### src/rtl/scp_pkg.sv
// Shared types for the scp light sequencer.
// State encodings, light bit positions and timer width.
package scp_pkg;

    localparam int TIMER_W = 8;

    localparam int LIGHT_GREEN  = 0;
    localparam int LIGHT_YELLOW = 1;
    localparam int LIGHT_RED    = 2;

    typedef enum logic [2:0] {
        S_IDLE     = 3'd0,
        S_GRANT    = 3'd1,
        S_COOLDOWN = 3'd2,
        S_LOCKDOWN = 3'd3
    } state_e;

endpackage

### src/rtl/light_dwell_timer.sv
// Saturating per-state dwell counter.
// Compare flags feed the sequencer release logic.
module light_dwell_timer
    import scp_pkg::*;
#(
    parameter int HOLD_MIN = 3,
    parameter int HOLD_MAX = 8,
    parameter int COOLDOWN = 2
) (
    input  logic               clock,
    input  logic               reset_n,
    input  logic               clr,
    input  logic               en,
    output logic [TIMER_W-1:0] timer,
    output logic               at_min,
    output logic               at_max,
    output logic               at_cool
);

    localparam logic [TIMER_W-1:0] MIN_C  = TIMER_W'(HOLD_MIN - 1);
    localparam logic [TIMER_W-1:0] MAX_C  = TIMER_W'(HOLD_MAX - 1);
    localparam logic [TIMER_W-1:0] COOL_C = TIMER_W'(COOLDOWN - 1);

    // Count cycles in the current state, clearing on state change.
    always_ff @(posedge clock) begin
        if (!reset_n || clr) begin
            timer <= '0;
        end else if (en && (timer != '1)) begin
            timer <= timer + 1'b1;
        end
    end

    assign at_min  = (timer >= MIN_C);
    assign at_max  = (timer == MAX_C);
    assign at_cool = (timer == COOL_C);

endmodule

### src/rtl/scp_light_sequencer.sv
// Arbitrates green/yellow/red requesters onto a one-hot light bus.
// Red has priority; green and yellow alternate round-robin.
module scp_light_sequencer
    import scp_pkg::*;
#(
    parameter int HOLD_MIN = 3,
    parameter int HOLD_MAX = 8,
    parameter int COOLDOWN = 2
) (
    input  logic               clock,
    input  logic               reset_n,
    input  logic               req_green,
    input  logic               req_yellow,
    input  logic               req_red,
    output logic               green,
    output logic               yellow,
    output logic               red,
    output logic               timeout,
    output logic [2:0]         state,
    output logic [TIMER_W-1:0] timer
);

    localparam logic [2:0] L_GREEN  = 3'(1 << LIGHT_GREEN);
    localparam logic [2:0] L_YELLOW = 3'(1 << LIGHT_YELLOW);
    localparam logic [2:0] L_RED    = 3'(1 << LIGHT_RED);

    state_e     state_q, state_d;
    logic [2:0] lights_q, lights_d;
    logic       ptr_q, ptr_d;
    logic       timeout_q, timeout_d;
    logic       at_min, at_max, at_cool;
    logic       owner_req, voluntary, pick_yellow;

    light_dwell_timer #(
        .HOLD_MIN (HOLD_MIN),
        .HOLD_MAX (HOLD_MAX),
        .COOLDOWN (COOLDOWN)
    ) u_timer (
        .clock   (clock),
        .reset_n (reset_n),
        .clr     (state_d != state_q),
        .en      (1'b1),
        .timer   (timer),
        .at_min  (at_min),
        .at_max  (at_max),
        .at_cool (at_cool)
    );

    // Next state, next lights, pointer and timeout pulse.
    always_comb begin
        state_d     = state_q;
        lights_d    = lights_q;
        ptr_d       = ptr_q;
        timeout_d   = 1'b0;
        owner_req   = lights_q[LIGHT_YELLOW] ? req_yellow : req_green;
        voluntary   = at_min && (!owner_req || req_red);
        pick_yellow = req_yellow && (!req_green || ptr_q);
        case (state_q)
            S_IDLE: begin
                lights_d = '0;
                if (req_red) begin
                    state_d  = S_LOCKDOWN;
                    lights_d = L_RED;
                end else if (req_green || req_yellow) begin
                    state_d  = S_GRANT;
                    lights_d = pick_yellow ? L_YELLOW : L_GREEN;
                end
            end
            S_GRANT: begin
                if (voluntary || at_max) begin
                    state_d   = S_COOLDOWN;
                    lights_d  = '0;
                    ptr_d     = !lights_q[LIGHT_YELLOW];
                    timeout_d = at_max && !voluntary;
                end
            end
            S_LOCKDOWN: begin
                if (at_min && !req_red) begin
                    state_d  = S_COOLDOWN;
                    lights_d = '0;
                end
            end
            S_COOLDOWN: begin
                lights_d = '0;
                if (at_cool) begin
                    state_d = S_IDLE;
                end
            end
            default: begin
                state_d  = S_IDLE;
                lights_d = '0;
            end
        endcase
    end

    // Register state, lights, pointer and timeout.
    always_ff @(posedge clock) begin
        if (!reset_n) begin
            state_q   <= S_IDLE;
            lights_q  <= '0;
            ptr_q     <= 1'b0;
            timeout_q <= 1'b0;
        end else begin
            state_q   <= state_d;
            lights_q  <= lights_d;
            ptr_q     <= ptr_d;
            timeout_q <= timeout_d;
        end
    end

    assign green   = lights_q[LIGHT_GREEN];
    assign yellow  = lights_q[LIGHT_YELLOW];
    assign red     = lights_q[LIGHT_RED];
    assign timeout = timeout_q;
    assign state   = state_q;

endmodule

### config.mk
export PLATFORM = ihp-sg13g2
export DESIGN_NAME = scp_light_sequencer
export DESIGN_NICKNAME = d
export VERILOG_FILES = /design/src/rtl/scp_pkg.sv /design/src/rtl/light_dwell_timer.sv /design/src/rtl/scp_light_sequencer.sv
export SDC_FILE = /design/constraint.sdc
export NUM_CORES = 1
export LEC_CHECK = 0
export BUFFER_PORTS_ARGS = -buffer_cell sg13g2_buf_2
export CAP_MARGIN = 20
export CORE_UTILIZATION = 33
export DETAILED_ROUTE_END_ITERATION = 12
export SLEW_MARGIN = 20
export SYNTH_ARGS = -nofsm -noshare
export SYNTH_HDL_FRONTEND = slang
export SYNTH_SLANG_ARGS = --single-unit
### constraint.sdc
create_clock -name clock -period 2.6 [get_ports clock]
set_clock_uncertainty 0.15 [all_clocks]
set_input_delay 0 -clock clock [delete_from_list [all_inputs] [get_ports clock]]
set_output_delay 0 -clock clock [all_outputs]
set_load 0.03 [all_outputs]
* After elaboration in Yosys (flattened, before gate mapping) *
Index checks and enable logic that the tools add are counted.

operators by class
  $add $sub $neg = 1
  multipliers = 0
  div/mod/pow operators = 0
  magnitude comparators = 1
  equality and inequality tests = 9
  shift operators = 0
  multiplexer cells = 13
  bitwise gates (word level) = 0
  reductions and logical operators = 19

operator list
  cell                   number
  $mux W3                8
  $pmux W3 S4            1
  $pmux W3 S3            1
  $add A8 B1 Y8 const B  1
  $eq A8 B1 Y1 const B   1
  $eq A8 B3 Y1 const B   1
  $ge A8 B2 Y1 const B   1
  $ne A8 B8 Y1 const B   1
  $eq A3 B2 Y1 const B   2
  $logic_not A1 Y1       6
  $logic_or A1 B1 Y1     5
  $logic_and A1 B1 Y1    4
  $mux W2                2
  $ne A2 B2 Y1 const B   2
  $reduce_and A2 Y1      2
  $eq A3 B1 Y1 const B   1
  $logic_not A3 Y1       1
  $ne A3 B3 Y1           1
  $reduce_and A3 Y1      1
  $mux W1                1

storage, ports and cells
  flip-flop bits (word level) = 16
  bits in latches = 0
  RAM bits = 0
  ROM bits = 0
  bits of input ports = 5
  output and inout port bits = 15
  word-level logic and storage cells = 48
  memories kept = 0

* Logic depth before layout (Yosys ltp) *
Gate-level depths: netlist of run 1.

  word-level depth = 9
  depth in mapped cells = 6
  depth with buffers taken out = 5

* Hierarchy *
A second synthesis of run 1 with hierarchy kept.

unflattened totals
  cells, all modules = 111
  area, all modules = 1,662.0 µm²

by module, submodules not included
  module               instances  cells each  area each (µm²)  sequential area each (µm²)
  light_dwell_timer    1          52          838.3            391.9
  scp_light_sequencer  1          59          823.7            342.9

* Worst setup path before layout of run 1 *
Ideal clock, no wire load.

  path type = register to register
  start point = reg u_timer.timer[1]
  end point = reg u_timer.timer[6]
  setup time = 135 ps
  arrival = 1,116 ps
  required time = 2,315 ps
  setup slack = 1,199 ps
  cell stages (with the launch flop) = 7
  period minus slack after synthesis = 1,401 ps
  cells stage by stage = dfrbpq_1 nor4_2 a22oi_1 o21ai_1 nand4_1 buf_4 nor4_2

on the way
  longest elaborated chain between the ends = 7

ends and longest elaborated chain
  item                    line                       source
  start, declared         light_dwell_timer.sv:14    output logic [TIMER_W-1:0] timer,
  start signal, assigned  light_dwell_timer.sv:29    timer <= timer + 1'b1;
  $ge A8 B2 Y1            light_dwell_timer.sv:33    assign at_min = (timer >= MIN_C);
  $logic_and A1 B1 Y1     scp_light_sequencer.sv:56  voluntary = at_min && (!owner_req || req_red);
  $logic_or A1 B1 Y1      scp_light_sequencer.sv:70  if (voluntary || at_max) begin
  $mux W3                 scp_light_sequencer.sv:70
  $pmux W3 S4             scp_light_sequencer.sv:58  case (state_q)
  $ne A3 B3 Y1            scp_light_sequencer.sv:41  .clr (state_d != state_q),
  $logic_or A1 B1 Y1      light_dwell_timer.sv:26    if (!reset_n || clr) begin

Parallel ways exist; a longest one is shown, timed or not.
A chain may end at the register's enable or synchronous reset.

* Final worst setup path of run 1 *
  start point = reg u_timer.timer[4]
  end point = reg lights_q[1]

on the way
  longest elaborated chain between the ends = 5

ends and longest elaborated chain
  item                           line                        source
  $ge A8 B2 Y1                   light_dwell_timer.sv:33
  $logic_and A1 B1 Y1            scp_light_sequencer.sv:56
  $logic_or A1 B1 Y1             scp_light_sequencer.sv:70
  $ne A2 B2 Y1 (no line)         -
  $reduce_and A2 Y1 (no line) *  -
  end signal, assigned           scp_light_sequencer.sv:105  lights_q <= lights_d;
  end, declared                  scp_light_sequencer.sv:28   logic [2:0] lights_q, lights_d;

Mark *: on every way between the ends. The rest lies on a longest branch, timed or not.

==> results of run 1 <==
[power breakdown]
| group | internal, W | switching (W) | total (W) |
|---|---|---|---|
| sequential | 0.000328 | 0.0000111 | 0.000339 |
| combinational | 0.0000284 | 0.0000476 | 0.0000760 |
| clock | 0.0000390 | 0.0000490 | 0.0000881 |
| total | 0.000395 | 0.000108 | 0.000503 |
[flip-flops by register name (all words and copies together), names as in the netlist]
signal / cells
ptr_q: 1
timeout: 1
lights_q: 3
state: 2
u_timer.timer: 8
[cells in the mapped netlist]
library cell  count
tiehi             1
or2_1             1
nand2b_1          1
or4_1             1
buf_1             1
nor4_1            3
a21oi_1           7
and3_1            1
tielo             1
and2_1            1
inv_1             7
nor3_1            8
buf_4             1
mux2_1            1
mux2_2            1
nand4_1           2
dfrbpq_1         15
nor3_2            2
o21ai_1           9
a21o_1            1
nor2_1            6
or3_1             1
a221oi_1          1
and4_1            2
a22oi_1           2
nand2_1           7
nor4_2            3
nand3_1           7
[per-stage QoR]
step                      area (um2)  total power [W]
after global placement          1770         0.000412
after detailed placement        1770         0.000412
after global routing            1970         0.000530
after CTS                       1970         0.000506
after floorplan                 1620         0.000391
final                           1970         0.000503
[cells by family (layout without fill, tap and decap cells)]
group                  after synthesis  in the layout  share of synthesized area, %
AO/OA/AOI/OAI                       20             20                          12.8
buffers and inverters                9             41                          3.94
flip-flops                          15             15                          48.3
multiplexers                         2              2                          2.51
other                                2             16                         0.955
AND/OR/NAND/NOR                     46             46                          31.5
[worst max path at each step]
stage,to,depth (start not counted),from
after global routing,lights_q[0],6,u_timer.timer[1]
after floorplan,u_timer.timer[6],6,u_timer.timer[1]
after global placement,u_timer.timer[6],5,u_timer.timer[1]
after detailed placement,u_timer.timer[6],5,u_timer.timer[1]
after CTS,lights_q[0],6,u_timer.timer[1]
final,lights_q[1],7,u_timer.timer[4]
[final cells by class]
class / count / area, um2 / area share (%)
Multi-Input combinational cell: 68 / 711 / 36.1
Sequential cell: 15 / 735 / 37.3
Inverter: 7 / 38.1 / 1.94
Clock inverter: 1 / 5.44 / 0.276
Tie cell: 16 / 116 / 5.90
Clock buffer: 5 / 45.4 / 2.30
Timing Repair Buffer: 28 / 318 / 16.1
[worst max-delay path, cell delays in order, from the launching register on]
cell,delay (ps)
dfrbpq_1,190
buf_1,130
or4_1,210
nor3_1,220
nor4_2,100
nor2_1,180
o21ai_1,100
dlygate4sd3_1,390
[routing by layer]
metal	wire length [um]	part of all wire [%]	vias up	track usage, %
Metal1	-	-	430	-
Metal2	1570	56	328	12.3
Metal3	1110	39	25	5.39
Metal4	125	4.5	0	0
Metal5	0	0	-	0
[what timing repair did]
action,4_1_cts,5_1_grt
endpoints found under the hold margin,7,0
hold buffers,9,0
resized for setup,0,0
setup buffers,0,0
==> run metrics, run 1 <==
status complete, no violations; Synth top area share 48.3%; final setup violation count 0; most used cells in the layout excluding fill and tap cells buf_2, dfrbpq_1, tiehi; floorplan die width 103 um; dpl hpwl 2090 um; insertion delay to the later sink of the worst-skew pair 190 ps; DRC violation count after routing 0; Tcrit/Tclk final 68.0%; count of final max-slew check failures 0; clock tree from TritonCTS built; worst hold start lights_q[2]; instance count of the mapped netlist 94; depth of the most critical reg-to-reg path 7; Cells after DPL 125; clock root buffer buf_2; Finished Layout Cells 140; average instance area after synthesis 16.2 um2; Peak VDD IR 0.962 mV; max-fanout violation count 0; TritonCTS buffer count 5; count of TritonRoute iterations in the first routing pass 4; die height 103 um; launch instance of the worst register-to-register path u_timer.timer[4]; setup slack of the critical path after layout 831 ps; GP Congestion 0.451; count of buffers from port buffering 18; maximum fanout along the worst path 8; static leakage power 154 nW; number of max-cap violations 0; fraction of final layout cells with drive strength greater than 1 20.7%; Syn Std Cell Area 1520 um2; initial standard-cell utilization of the core 35.2%; DR vias 783; Tap Count 0; ports placed on the boundary 20; global-route wire length before repair 4680 um; number of routed nets with antenna violations 0; Final Routed Wirelength 2810 um; yosys warns 1; hold-critical path endpoint lights_q[2]; total negative slack for setup checks 0 ps; endpoint type of the worst setup path flop; Hold Path Depth 2; Peak Freq 565 MHz; final-report hold violation count 0; Pwr per Cell Area 255 nW/um2; portion of the post-synthesis area used by sequential elements 48.3%; total routing resource utilization after global routing 4.18%; Rows 17; pre-CTS setup slack 842 ps; signal arrival time at the worst endpoint 1690 ps; via count of the first global-routing pass 781; number of diodes added for antenna fixing 0; category of the worst setup path launch point flop; Hold Worst Slack 167 ps; post-synthesis cell type with the largest combined area dfrbpq_1; post-synthesis sequential element count 15; count of unique library cells instantiated by Yosys 28; antenna violations before repair 0; maximum number of pins on one net before global-route repair 9; H-Tree Level Count 2; number of buffers between clock root and the deepest sink 2; flop2flop setup slack 830 ps; RSZ-0062 raised after global routing false; remaining global-route overflow 0; required time reported for the critical path endpoint 2520 ps; number of DRC markers after the initial detailed-route iteration 59; net total in the final layout 146; most common cell after layout, fill and taps aside buf_2; worst slew slack as a fraction of its limit 80.7%; area inside the core boundary 4320 um2; path class of the lowest-slack min-delay path reg -> reg; Critical R2R Capture lights_q[1]; minimum period implied by the final worst setup slack 1770 ps; slew at the pin with the worst max-slew slack 484 ps; die area 10600 um2; Area Overhead vs Synth 29.5%; clock tree sinks 15; synth top area cells dfrbpq_1, o21ai_1, nor3_1, nor4_2, a21oi_1; Core Util, Final 45.6%; Layout fillers 275; Critical Setup Path Class reg -> reg; Worst-path clk slew 50 ps; mean routed wirelength per cell 20.1 um; per-cell via count in the routed design 5.59
Power figures use the tool's default switching activity.
==> run 2, diff against run 1 <==
- ABC_AREA: not set -> 1
- clock period: 2.6 -> 1.8 ns (I/O delays scaled with it)
==> run 2 against run 1 <==
First-iteration DRC count decreased by 41%. Sequential power grew 45%. Sequential share of layout area grew 0.45 points.
==> run metrics, run 2 <==
number of buffers between clock root and the deepest sink 2; Tcrit/Tclk final 89.8%; total routing resource utilization after global routing 3.86%; ranking of synthesized cells by instance count nand2_1, inv_1, nor2_1, dfrbpq_1, nor2b_1; area inside the core boundary 4410 um2; net total in the final layout 166; maximum number of pins on one net before global-route repair 9; worst hold start req_yellow; per-cell via count in the routed design 4.90; post-synthesis sequential element count 15; most used cells in the layout excluding fill and tap cells nand2_1, buf_2, inv_1; Synth top area share 46.3%; Finished Layout Cells 160; Rows 17; insertion delay to the later sink of the worst-skew pair 180 ps; GP Congestion 0.451; ports placed on the boundary 20; final setup violation count 0; Final Routed Wirelength 2690 um; static leakage power 159 nW; ys flop type dfrbpq_1; post-CTS setup buffer count 0; dpl hpwl 2110 um; Peak Freq 619 MHz; mean routed wirelength per cell 16.8 um; DRC violation count after routing 0; number of diodes added for antenna fixing 0; Worst-path clk slew 50 ps; via count of the first global-routing pass 781; launch instance of the worst register-to-register path u_timer.timer[1]; Area Overhead vs Synth 22.5%; most common cell after layout, fill and taps aside nand2_1; synth top area cells dfrbpq_1, nand2_1, nor2_1, inv_1, nor2b_1; register bank with the most flops u_timer.timer; die area 10900 um2; CP startpoint u_timer.timer[1]; count of unique library cells instantiated by Yosys 19; max-fanout violation count 0; count of buffers from port buffering 18; number of DRC markers after the initial detailed-route iteration 35; Metal3 layer wire length in the routed design 968 um; Peak VDD IR 2.65 mV; final-report hold violation count 0; DR vias 784; required time reported for the critical path endpoint 1720 ps; Layout fillers 293; minimum period implied by the final worst setup slack 1620 ps; number of max-cap violations 0; sum of Metal4 wire segment lengths after detailed routing 23 um; average instance area after synthesis 13.2 um2; initial standard-cell utilization of the core 36.0%; Routed Metal2 length 1700 um; portion of the post-synthesis area used by sequential elements 46.3%; signal arrival time at the worst endpoint 1540 ps; remaining global-route overflow 0; endpoint type of the worst setup path flop; post-synthesis cell type with the largest combined area dfrbpq_1; path class of the lowest-slack min-delay path in -> reg; leading cell type by number of instances after synthesis nand2_1; count of final max-slew check failures 0; antenna violations before repair 0; instance count of the mapped netlist 120; category of the worst setup path launch point flop; slew at the pin with the worst max-slew slack 249 ps; Pwr per Cell Area 389 nW/um2; clock root buffer buf_2; CTS resizes 0; status complete, no violations; Tap Count 0; maximum fanout along the worst path 5; yosys warns 1; floorplan die width 104 um; die height 104 um; Hold Worst Slack 25.6 ps; global-route wire length before repair 4440 um; worst slew slack as a fraction of its limit 90.1%; Cells after DPL 151; RSZ-0062 raised after global routing false; H-Tree Level Count 2; flip-flop count of the largest register, all copies and words added 8; Syn Std Cell Area 1590 um2; number of routed nets with antenna violations 0; total negative slack for setup checks 0 ps; fraction of final layout cells with drive strength greater than 1 18.8%; clock tree sinks 15; TritonCTS buffer count 5; clock tree from TritonCTS built; Critical Setup Path Class reg -> reg; count of TritonRoute iterations in the first routing pass 4
run 2: routing by layer:
layer | up-vias | GRT usage [%] | share of wire (%)
Metal1 | 443 | - | -
Metal2 | 336 | 11.3 | 63
Metal3 | 5 | 5.03 | 36
Metal4 | 0 | 0 | 0.85
Metal5 | - | 0 | 0
run 2: where the power goes:
part	internal, W	total (W)	switching [W]
Sequential	0.000478	0.000493	0.0000145
Combinational	0.0000512	0.000129	0.0000777
Clock	0.0000566	0.000135	0.0000781
Total	0.000586	0.000756	0.000170
run 2: metrics by stage:
stage | power [W] | utilization [%] | area, um2 | worst slack (ps)
6_report | 0.000756 | 44.1 | 1950 | 184
5_1_grt | 0.000797 | 44.1 | 1950 | 13.6
4_1_cts | 0.000762 | 44.1 | 1950 | 215
3_5_place_dp | 0.000622 | 41.8 | 1850 | 495
3_3_place_gp | 0.000621 | 41.8 | 1850 | 507
2_1_floorplan | 0.000585 | - | 1690 | 534
run 2: cells by family (layout without fill, tap and decap cells):
logic type	Yosys count	count (layout)	share of synthesized area [%]
xor gates and xnor gates	4	4	3.66
other	2	16	0.914
DFF	15	15	46.3
and+or+nand+nor	69	69	36.2
buffers and inverters	19	45	6.63
AOI/OAI and AO/OA	11	11	6.29
run 2: cell type report:
type                    count  area, um2  area share (%)
clock buffers               5       45.4            2.33
clock inverters             1       5.44           0.280
inverters                  18       98.0            5.04
multi-input cells          84        733            37.7
flip-flops and latches     15        735            37.8
tie cells                  16        116            5.97
repair buffers             21        212            10.9
run 2: repair_timing:
action                                  CTS  global route
hold endpoints to repair                  7             0
hold buffers                              3             0
endpoints found under the setup margin    0             0
run 2: critical path, stage by stage (launching register included):
cell and delay, ps:
dfrbpq_1 240, nand3_1 180, nor2_1 100, nand2_1 100, nand3_1 120, nand2_1 100
nand2_1 50, nand2_1 50, nor2b_1 60, dlygate4sd3_1 370
run 2: path summary, 6_finish.rpt:
kind	slack (ps)	end	cells past startpoint
setup / recovery	180	lights_q[0]	9
hold / removal	30	state[0]	5
setup reg to reg	180	lights_q[0]	9
hold reg to reg	170	lights_q[2]	2
==> run 3, diff against run 2 <==
- clock period: 1.8 -> 1.63 ns (I/O delays scaled with it)
==> run 3 against run 2 <==
Fmax up 4.6%. Cell count up 5.0%. Clock-buffer cell count unchanged. Largest cell class unchanged. Largest power group unchanged.
==> run metrics, run 3 (synthesis gave the netlist of run 2 again) <==
status complete, no violations; die area 10900 um2; maximum number of pins on one net before global-route repair 9; Worst-path clk slew 50 ps; number of diodes added for antenna fixing 0; initial standard-cell utilization of the core 36.0%; Pwr per Cell Area 420 nW/um2; Hold Path Depth 5; fraction of final layout cells with drive strength greater than 1 17.9%; Critical R2R Capture lights_q[1]; path class of the lowest-slack min-delay path in -> reg; flop2flop setup slack 90 ps; Area Overhead vs Synth 26.2%; register share of total power 64.8%; endpoint type of the worst setup path flop; Layout fillers 289; CP startpoint u_timer.timer[1]; Int Power 0.000654 W; number of buffers between clock root and the deepest sink 2; clock tree sinks 15; DRC violation count after routing 0; depth of the most critical reg-to-reg path 8; Cells after DPL 151; worst slew slack as a fraction of its limit 91.2%; dpl hpwl 2090 um; net total in the final layout 174; final-report hold violation count 0; combinational fraction of design power 18.2%; category of the worst setup path launch point flop; chain of cells forming the critical path nor3_1 -> nand2_1 -> nand2_1 -> nand3_1 -> nand3_1 -> nand2_1 -> dlygate4sd3_1 -> nor2_1; ports placed on the boundary 20; hold-critical path endpoint state[0]; minimum period implied by the final worst setup slack 1540 ps; most common cell after layout, fill and taps aside nand2_1; final setup violation count 0; total routing resource utilization after global routing 3.83%; Core Util, Final 45.4%; Finished Layout Cells 168; via count of the first global-routing pass 740; total negative slack for setup checks 0 ps; clock root buffer buf_2; CTS resizes 0; number of max-cap violations 0; remaining global-route overflow 0; Peak VDD IR 2.18 mV; number of routed nets with antenna violations 0; Tap Count 0; Final Routed Wirelength 2820 um; max-fanout violation count 0; count of TritonRoute iterations in the first routing pass 4; combined buffer and inverter count along the critical path 1; Clock power frac 16.9%; slew at the pin with the worst max-slew slack 221 ps; GP Congestion 0.451; global-route wire length before repair 4280 um; count of buffers from port buffering 18; top cell family by delay on the critical path simple AND/OR/NAND/NOR gates; switching power 0.000187 W; number of DRC markers after the initial detailed-route iteration 22; TritonCTS buffer count 5; clock tree from TritonCTS built; critical path's slowest cell dlygate4sd3_1; slowest cell delay on critical path 380 ps; Post-Place Cell Area 1850 um2; switching power share of the total 22.2%; per-cell via count in the routed design 4.85; summed area of non-filler cells in the final layout 2000 um2; Critical Setup Path Class reg -> reg; required time reported for the critical path endpoint 1540 ps; launch instance of the worst register-to-register path u_timer.timer[1]; count of final max-slew check failures 0; signal arrival time at the worst endpoint 1460 ps; die height 104 um; antenna violations before repair 0; flip-flop count of the largest register, all copies and words added 8; mean routed wirelength per cell 16.8 um; floorplan die width 104 um; insertion delay to the later sink of the worst-skew pair 180 ps; Rows 17; most used cells in the layout excluding fill and tap cells nand2_1, buf_2, inv_1; static leakage power 155 nW; DR vias 814; Tcrit/Tclk final 94.8%; worst hold start req_yellow; CP most frequent cell nand2_1; register bank with the most flops u_timer.timer; H-Tree Level Count 2; maximum fanout along the worst path 5; Peak Freq 647 MHz; area inside the core boundary 4410 um2
==> run 3: cell count changes in the layout (fill, tap and decap cells not counted), sizes merged <==
cell,before,now
buf,23,31
==> run 3: metal layers <==
| layer | track usage [%] | up-vias | wire [um] |
|---|---|---|---|
| Metal1 | - | 458 | - |
| Metal2 | 11.1 | 339 | 1770 |
| Metal3 | 5.03 | 17 | 965 |
| Metal4 | 0 | 0 | 82 |
| Metal5 | 0 | - | 0 |
==> run 3: worst max path at each step <==
stage	to	slack, ps	depth (start not counted)
global route	lights_q[1]	-20	8
finish	lights_q[1]	90	8
floorplan	u_timer.timer[5]	360	7
global placement	u_timer.timer[5]	340	7
detailed placement	u_timer.timer[5]	330	7
CTS	lights_q[1]	100	8
==> run 3: power by group through the flow <==
stage          clock, W  sequential, W  combinational, W
3_3_place_gp          0       0.000551          0.000134
4_1_cts        0.000151       0.000545          0.000142
6_report       0.000143       0.000545          0.000154
2_1_floorplan         0       0.000570         0.0000754
3_5_place_dp          0       0.000552          0.000135
5_1_grt        0.000168       0.000548          0.000172
==> run 3: area by class of cell <==
class	count	area, um2	area share (%)
clock inverters	1	5.44	0.272
flip-flops and latches	15	735	36.7
multi-input cells	84	733	36.6
clock buffers	5	45.4	2.26
repair buffers	29	270	13.5
inverters	18	98.0	4.89
tie cells	16	116	5.80
==> run 3: repair_timing <==
| item | CTS | global route |
|---|---|---|
| hold buffers | 3 | 0 |
| setup buffers | 0 | 8 |
| hold endpoints to repair | 7 | 0 |
| setup endpoints to repair | 0 | 1 |
==> run 3: stage by stage <==
stage / power, W / worst slack, ps / hold WS (ps)
detailed placement: 0.000687 / 331 / 48.2
finish: 0.000841 / 85.2 / 32.7
global route: 0.000888 / -23.6 / 40.3
floorplan: 0.000646 / 364 / -64.2
CTS: 0.000838 / 97.8 / 16.5
global placement: 0.000686 / 336 / 51.5
==> run 3: worst reg2reg max path: cells and delay by family, from the launching register on <==
family	cells	stage delay, ps
simple gates	7	670
flops	1	220
buf+inv	1	380
